<file path="config.mk">
export PLATFORM = asap7
export DESIGN_NAME = decimal_operand_parser
export DESIGN_NICKNAME = d
export VERILOG_FILES = /design/src/rtl/decimal_parser_pkg.sv /design/src/rtl/ascii_digit_decode.sv /design/src/rtl/decimal_operand_parser.sv
export SDC_FILE = /design/constraint.sdc
export NUM_CORES = 1
export LEC_CHECK = 0
export BUFFER_PORTS_ARGS = -buffer_cell BUFx4_ASAP7_75t_R
export CORE_UTILIZATION = 57
export CORNER = BC
export CTS_CLUSTER_DIAMETER = 25
export CTS_CLUSTER_SIZE = 25
export DETAILED_ROUTE_END_ITERATION = 8
export GPL_ROUTABILITY_DRIVEN = 0
export PLACE_DENSITY = 0.88
export SLEW_MARGIN = 20
export SYNTH_ARGS = -nofsm -noshare
export SYNTH_HDL_FRONTEND = slang
export SYNTH_HIERARCHICAL = 1
export SYNTH_MINIMUM_KEEP_SIZE = 0
export SYNTH_SLANG_ARGS = --single-unit
</file>
<file path="constraint.sdc">
# times in ps, capacitances in fF
create_clock -name clk -period 230 [get_ports clk]
set_clock_uncertainty 5 [all_clocks]
set_input_delay 11.5 -clock clk [delete_from_list [all_inputs] [get_ports clk]]
set_output_delay 11.5 -clock clk [all_outputs]
set_load 5 [all_outputs]
</file>
<file path="src/rtl/decimal_parser_pkg.sv">
// Shared types and constants for the decimal operand parser: state encoding,
// ASCII codes, accumulator width and small state-classification helpers.
package decimal_parser_pkg;

  localparam int ACC_W = 7;

  localparam logic [7:0] ASCII_0  = 8'h30;
  localparam logic [7:0] ASCII_9  = 8'h39;
  localparam logic [7:0] ASCII_LF = 8'h0A;
  localparam logic [7:0] ASCII_CR = 8'h0D;

  typedef enum logic [2:0] {
    X_D0, X_D1, X_D2, Y_D0, Y_D1, Y_D2, OUT
  } state_e;

  function automatic int digits_held(input state_e s);
    int n;
    case (s)
      X_D1, Y_D1: n = 1;
      X_D2, Y_D2: n = 2;
      default:    n = 0;
    endcase
    return n;
  endfunction

  function automatic logic is_y_state(input state_e s);
    return (s == Y_D0) || (s == Y_D1) || (s == Y_D2);
  endfunction

  function automatic state_e d0_of(input state_e s);
    return is_y_state(s) ? Y_D0 : X_D0;
  endfunction

  function automatic state_e next_digit_state(input state_e s);
    state_e n;
    case (s)
      X_D0:    n = X_D1;
      X_D1:    n = X_D2;
      Y_D0:    n = Y_D1;
      Y_D1:    n = Y_D2;
      default: n = s;
    endcase
    return n;
  endfunction

endpackage

</file>
<file path="src/rtl/ascii_digit_decode.sv">
// Combinational classifier for one ASCII character: decimal digit, Enter
// (LF or CR), or neither; digit value is the low nibble for '0'..'9'.
module ascii_digit_decode
  import decimal_parser_pkg::*;
(
  input  logic [7:0] char_data,
  output logic       is_digit,
  output logic       is_enter,
  output logic [3:0] digit
);

  always_comb begin
    is_digit = (char_data >= ASCII_0) && (char_data <= ASCII_9);
    is_enter = (char_data == ASCII_LF) || (char_data == ASCII_CR);
    digit    = char_data[3:0];
  end

endmodule

</file>
<file path="src/rtl/decimal_operand_parser.sv">
// Parses two Enter-terminated decimal operands from an ASCII stream into a
// registered X/Y pair. Macro PARSER_RANGE_CHECK_EN rejects values above 2^WIDTH-1.
//
//   state | meaning
//   X_D0  | X operand, no digits yet
//   X_D1  | X operand, one digit held
//   X_D2  | X operand, two digits held
//   Y_D0  | Y operand, no digits yet (X committed)
//   Y_D1  | Y operand, one digit held
//   Y_D2  | Y operand, two digits held
//   OUT   | pair presented, waiting for op_ready
module decimal_operand_parser
  import decimal_parser_pkg::*;
#(
  parameter int WIDTH      = 5,
  parameter int MAX_DIGITS = 2
) (
  input  logic             clk,
  input  logic             rst,
  input  logic             char_valid,
  input  logic [7:0]       char_data,
  output logic             char_ready,
  output logic             op_valid,
  input  logic             op_ready,
  output logic [WIDTH-1:0] op_x,
  output logic [WIDTH-1:0] op_y,
  output logic             err
);

  state_e             state_q, state_d;
  logic [ACC_W-1:0]   acc_q, acc_d;
  logic [WIDTH-1:0]   op_x_q, op_x_d;
  logic [WIDTH-1:0]   op_y_q, op_y_d;
  logic               err_q, err_d;

  logic               is_digit, is_enter;
  logic [3:0]         digit;
  logic               accept;
  logic               do_error;
  logic               range_bad;

  ascii_digit_decode u_decode (
    .char_data (char_data),
    .is_digit  (is_digit),
    .is_enter  (is_enter),
    .digit     (digit)
  );

  assign accept = char_valid && char_ready;

`ifdef PARSER_RANGE_CHECK_EN
  localparam logic [ACC_W-1:0] OP_MAX = ACC_W'((1 << WIDTH) - 1);
  assign range_bad = (acc_q > OP_MAX);
`else
  assign range_bad = 1'b0;
`endif

  always_ff @(posedge clk or posedge rst) begin
    if (rst) state_q <= X_D0;
    else     state_q <= state_d;
  end

  always_ff @(posedge clk or posedge rst) begin
    if (rst) begin
      acc_q  <= '0;
      op_x_q <= '0;
      op_y_q <= '0;
      err_q  <= 1'b0;
    end else begin
      acc_q  <= acc_d;
      op_x_q <= op_x_d;
      op_y_q <= op_y_d;
      err_q  <= err_d;
    end
  end

  always_comb begin
    state_d  = state_q;
    acc_d    = acc_q;
    op_x_d   = op_x_q;
    op_y_d   = op_y_q;
    err_d    = 1'b0;
    do_error = 1'b0;
    if (state_q == OUT) begin
      if (op_ready) begin
        state_d = X_D0;
        acc_d   = '0;
      end
    end else if (accept) begin
      if (is_digit) begin
        if (digits_held(state_q) >= MAX_DIGITS) begin
          do_error = 1'b1;
        end else begin
          acc_d   = (digits_held(state_q) == 0) ? ACC_W'(digit)
                                                : acc_q * ACC_W'(10) + ACC_W'(digit);
          state_d = next_digit_state(state_q);
        end
      end else if (is_enter) begin
        // Enter with no digits is a blank line and is silently skipped
        if (digits_held(state_q) != 0) begin
          if (range_bad) begin
            do_error = 1'b1;
          end else if (is_y_state(state_q)) begin
            op_y_d  = acc_q[WIDTH-1:0];
            state_d = OUT;
          end else begin
            op_x_d  = acc_q[WIDTH-1:0];
            acc_d   = '0;
            state_d = Y_D0;
          end
        end
      end else begin
        do_error = 1'b1;
      end
    end
    if (do_error) begin
      err_d   = 1'b1;
      acc_d   = '0;
      state_d = d0_of(state_q);
    end
  end

  always_comb begin
    char_ready = !rst && (state_q != OUT);
    op_valid   = (state_q == OUT);
    op_x       = op_x_q;
    op_y       = op_y_q;
    err        = err_q;
  end

endmodule

</file>
==> results of run 1 <==
## through the flow
step	util	cells	cell area, sq um	worst slack [ps]
global route	0.760	247	25.4	1.23
global placement	0.748	242	25.0	7.21
finish	0.760	247	25.4	3.72
CTS	0.759	247	25.3	3.86
detailed placement	0.748	242	25.0	4.28
floorplan	-	171	21.0	9.76
## worst paths after layout
kind / from / end / slack (ps) / cells after the start
worst max-delay path: state_q[0]$_DFFE_PP0P_ / state_q[1]$_DFFE_PP0P_ / 4 / 8
worst min-delay path: char_data[0] / acc_q[0]$_DFFE_PP0P_ / 2 / 3
worst max register to register: state_q[0]$_DFFE_PP0P_ / state_q[1]$_DFFE_PP0P_ / 4 / 8
worst min register to register: op_y[1]$_DFFE_PP0P_ / op_y[1]$_DFFE_PP0P_ / 44 / 2
max in group asynchronous: rst / op_x[3]$_DFFE_PP0P_ / 203 / 3
min in group asynchronous: rst / state_q[2]$_DFFE_PP0P_ / 3 / 3
## area by class of cell
type | instances | area (sq um)
tie cells | 19 | 0.831
fillers | 179 | 8.02
inverters | 29 | 1.44
multi-input cells | 94 | 10.5
flip-flops and latches | 19 | 7.20
well taps | 42 | 1.22
clock buffers | 4 | 0.292
repair buffers | 40 | 3.83
## routing by layer
layer / wire length [um] / up-vias / global-route usage
M6: 0 / 0 / 0
M1: - / 585 / -
M4: 37 / 8 / 0.0191
M7: 0 / - / 0
M2: 133 / 836 / 0.171
M3: 196 / 82 / 0.185
M5: 10 / 0 / 0.0234
## power by group through the flow
stage               clock network (mW)  logic, mW  registers (mW)
global placement                     0      0.273           0.121
finish                          0.0602      0.280           0.119
floorplan                            0      0.225           0.120
detailed placement                   0      0.277           0.122
CTS                             0.0608      0.278           0.119
global route                    0.0637      0.289           0.119
## logic make-up (layout without fill, tap and decap cells)
kind of cell	count (synthesis)	in the layout	share of synthesized area
AO/OA/AOI/OAI	37	37	0.217
XOR/XNOR	7	7	0.0557
adder cells (fa/ha/maj)	2	2	0.0202
buffers and inverters	39	73	0.119
flip-flops	19	19	0.357
other	1	19	0.00217
AND/OR/NAND/NOR	48	48	0.228
## state kept, by name, indices dropped and copies added (netlist names)
name / cells
acc_q: 5
op_x: 5
op_y: 5
state_q: 3
err: 1
## cell usage in the layout (no fill, tap or decap), types with 3 or more instances in the layout
master,instances
AND2x2,4
OA21x2,12
OR3x1,3
BUFx2,5
NOR2x1,6
OAI21x1,3
TIEHIx1,19
OR4x1,5
AO21x1,4
INVx1,24
AO22x1,3
BUFx4,24
XNOR2x2,6
NAND2x1,18
DFFASRHQNx1,19
AO32x1,4
BUFx3,15
OA211x2,4
## critical path: stages (launching register included)
cell and delay [ps]:
DFFASRHQNx1 56, BUFx3 25, NAND2x1 10, OR3x1 22
OA211x2 33, AOI22x1 21, BUFx3 20, NOR2x1 7
OR4x1 22
## timing repair
action / CTS / global route
hold buffers: 1 / 0
setup endpoints to repair: 0 / 2
gates resized for setup: 0 / 1
endpoints found under the hold margin: 1 / 0
setup buffers: 0 / 0
==> impl_metrics.toml, run 1 <==
[outcome]
outcome = "finished, final reports clean"

[synth]
synthArstFlopShare = 1.00
synth_area_leader_cell = "DFFASRHQNx1"
netlist_area_sq_um = 20.2
synth.area.top_cells = "DFFASRHQNx1 36%, NAND2x1 7.8%, OA21x2 6.1%"
syn_inst = 153
yosys.cell_count.top_type = "INVx1"
synth_flop_cell = "DFFASRHQNx1"
yosysUniqueCellTypes = 37
synth.yosys.seq_area_share = 0.357
syn_avg_cell_area_sq_um = 0.132
yosys-top-cells-count = "24 x INVx1, 19 x DFFASRHQNx1, 18 x NAND2x1, 12 x OA21x2"
ys_ff_latch = 19
ys.warnings.count = 33
synth_top_area_frac = 0.357

[layout]
antennaDiodeCount = 0
nets = 220
post_route_cells_drive_above_1_share = 0.410
syn_to_final_growth_pct = 25.7

[floorplanning]
die_width_um = 7.95
core_sq_um = 33.4
die_area_sq_um = 63.2
std_cell_rows = 21
io_pins = 25
die_h_um = 7.95
start_util = 0.604

[sta]
setup_viol = 0
rsz0062_at_grt = "false"
layout_min_cycle_time_ps = 226
worst_pin_slew_ps = 43.6
finalHoldViolCount = 0
fmax_ghz = 4.42
setup_tns_ps = 0
whs_ps = 2.36
slew-limit-headroom = 0.864
final_max_slew_viol_count = 0
fin_crit_sh = 0.984

[clock_tree]
cts_tree = "done"
cts_sinks = 19
clk_path_buf_depth = 2
clk_pin_slew_ps = 23
root_buffer = "BUFx2"
htreeDepth = 1
numCtsBuffers = 3
insertion_delay_ps = 33

[route]
wl_per_cell_um = 1.53
vias = 1511
drtIter0Drc = 28
drt.antenna.violating_nets = 0
vias_per_cell = 6.12
drt_wl_total_um = 377
drc = 0
drt_first_pass_iters = 3

[worst_setup_path]
worstPathArrival_ps = 253
critical_path_class = "flop to flop"
start_kind = "flop"
cp-end-kind = "flop"
crit_fanout = 8
required_ps = 257

[power]
seq_power_share = 0.259
power_density_nw_per_um2 = 18100
internal_power_uw = 261
p_sw_uw = 197
share_comb_of_total_power = 0.610
report.power.total_uw = 458
peakVddDrop_mv = 9.20
clock_power_share = 0.131
p_leak_nw = 15.8
swShare = 0.430

[hold_path]
hold_class = "primary input to flop"

[global_routing]
grt_max_degree = 20
grt_usage = 0.0825
grt_overflow = 0
grt_pass1_wl_um = 656
grt_pass1_vias = 1487

[placement]
portBuffers = 24
hpwlAfterDp_um = 315

[flow_run]
max_cap_viol_count = 0
Power figures use the tool's default switching activity.
==> inputs of run 2 (changes only) <==
PLACE_DENSITY = 0.81   (was 0.88)
==> impl_metrics.toml, run 2 (synthesis gave the netlist of run 1 again) <==
[route]
wl_per_cell_um = 1.54
drt.antenna.violating_nets = 0
wl_m3_um = 198
drt_first_pass_iters = 3
drt_wl_total_um = 380
vias = 1477
vias_per_cell = 6.00
routed-wl-m4_um = 41
drtIter0Drc = 38
drc = 0
m2_length_um = 133

[sta]
setup_viol = 0
rsz0062_at_grt = "false"
fin_ws_ps = 5.09
layout_min_cycle_time_ps = 225
slew-limit-headroom = 0.851
worst_pin_slew_ps = 47.5
final_max_slew_viol_count = 0
fin_crit_sh = 0.978
fmax_ghz = 4.45
setup_tns_ps = 0
finalHoldViolCount = 0

[placement]
portBuffers = 24
place_area_sq_um = 24.8
hpwlAfterDp_um = 302
post-place-ws_ps = 6.12

[clock_tree]
numCtsBuffers = 3
htreeDepth = 1
cts_sinks = 19
cts_setup_buffers = 0
clk_pin_slew_ps = 25
cts_tree = "done"
insertion_delay_ps = 34
clk_path_buf_depth = 2
root_buffer = "BUFx2"

[power]
internal_power_uw = 285
swShare = 0.421
seq_power_share = 0.242
power_density_nw_per_um2 = 19200
p_leak_nw = 16.0
peakVddDrop_mv = 11.1
clock_power_share = 0.177
share_comb_of_total_power = 0.581
p_sw_uw = 207

[hold_path]
min_from = "char_data[0]"
hold_class = "primary input to flop"

[worst_setup_path]
cp-startpoint = "state_q[0]$_DFFE_PP0P_"
reg2reg_to = "state_q[0]$_DFFE_PP0P_"
reg2reg_depth = 9
cp-end-kind = "flop"
crit_fanout = 5
critical_path_class = "flop to flop"
start_kind = "flop"
required_ps = 249
rr_startpoint = "state_q[0]$_DFFE_PP0P_"
timing.critical_path.to = "state_q[0]$_DFFE_PP0P_"
ff2ff_setup_slack_ps = 5
worstPathArrival_ps = 244

[floorplanning]
io_pins = 25
die_h_um = 7.95
std_cell_rows = 21
core_sq_um = 33.4
start_util = 0.604
die_area_sq_um = 63.2
die_width_um = 7.95

[layout]
final_cell_mix = "24 x INVx1, 24 x BUFx4, 19 x DFFASRHQNx1, 19 x TIEHIx1, 18 x NAND2x1"
post_route_cells_drive_above_1_share = 0.407
final-seq-area_sq_um = 7.20
syn_to_final_growth_pct = 26.9
multi_input_area_sq_um = 10.6
antennaDiodeCount = 0
nets = 219
fin_area_sq_um = 25.6
nFillCells = 189

[global_routing]
grt_overflow = 0
grt_max_degree = 21
grt_pass1_wl_um = 634
grt_usage = 0.0812
grt_pass1_vias = 1421

[outcome]
outcome = "finished, final reports clean"

[flow_run]
max_cap_viol_count = 0
-- run 2: changes by cell type in the layout (fill, tap and decap cells not counted), sizes merged --
| cell | delta |
|---|---|
| BUF | -1 |
-- run 2: worst max-delay path, cell delays in order (launching register included) --
cell and delay (ps):
DFFASRHQNx1 58, INVx5 7, OR3x2 30, INVx4 9
OR3x1 20, BUFx3 21, OR2x6 20, INVx4 6
OA221x2 27, OAI22x1 9
-- run 2: how the worst min path moves through the flow --
stage	endpoint	cells past startpoint
after detailed placement	acc_q[0]$_DFFE_PP0P_	2
final	acc_q[0]$_DFFE_PP0P_	3
after global placement	acc_q[0]$_DFFE_PP0P_	2
after CTS	acc_q[0]$_DFFE_PP0P_	3
after floorplan	acc_q[0]$_DFFE_PP0P_	2
after global routing	acc_q[0]$_DFFE_PP0P_	3
-- run 2: timing repair --
| item | in CTS | in global routing |
|---|---|---|
| endpoints found under the hold margin | 14 | 0 |
| hold buffers | 2 | 0 |
| gates resized for setup | 0 | 2 |
| setup endpoints to repair | 0 | 3 |
-- run 2: routing by layer --
layer | part of all wire | track usage
M4 | 0.11 | 0.0321
M5 | 0.016 | 0.0113
M3 | 0.52 | 0.171
M2 | 0.35 | 0.181
M7 | 0 | 0
M6 | 0 | 0
-- run 2: final cells by class --
type                    count  area share
well taps                  42      0.0479
multi-input cells          94       0.416
repair buffers             39       0.148
tie cells                  19      0.0325
clock buffers               4      0.0177
inverters                  29      0.0564
flip-flops and latches     19       0.281
-- run 2: power groups by stage --
stage	Combinational [mW]	Clock (mW)	Sequential [mW]
final	0.286	0.0870	0.119
after global routing	0.296	0.0893	0.120
after CTS	0.276	0.0865	0.118
after detailed placement	0.274	0	0.121
after global placement	0.270	0	0.121
after floorplan	0.225	0	0.120
-- run 2: through the flow --
step | hold WS (ps) | power, mW | instances | utilization
3_3_place_gp | 28.4 | 0.391 | 240 | 0.743
2_1_floorplan | 19.8 | 0.345 | 171 | -
4_1_cts | 1.17 | 0.481 | 246 | 0.761
3_5_place_dp | 28.6 | 0.396 | 240 | 0.743
5_1_grt | 0.745 | 0.505 | 246 | 0.767
6_report | 1.20 | 0.492 | 246 | 0.767
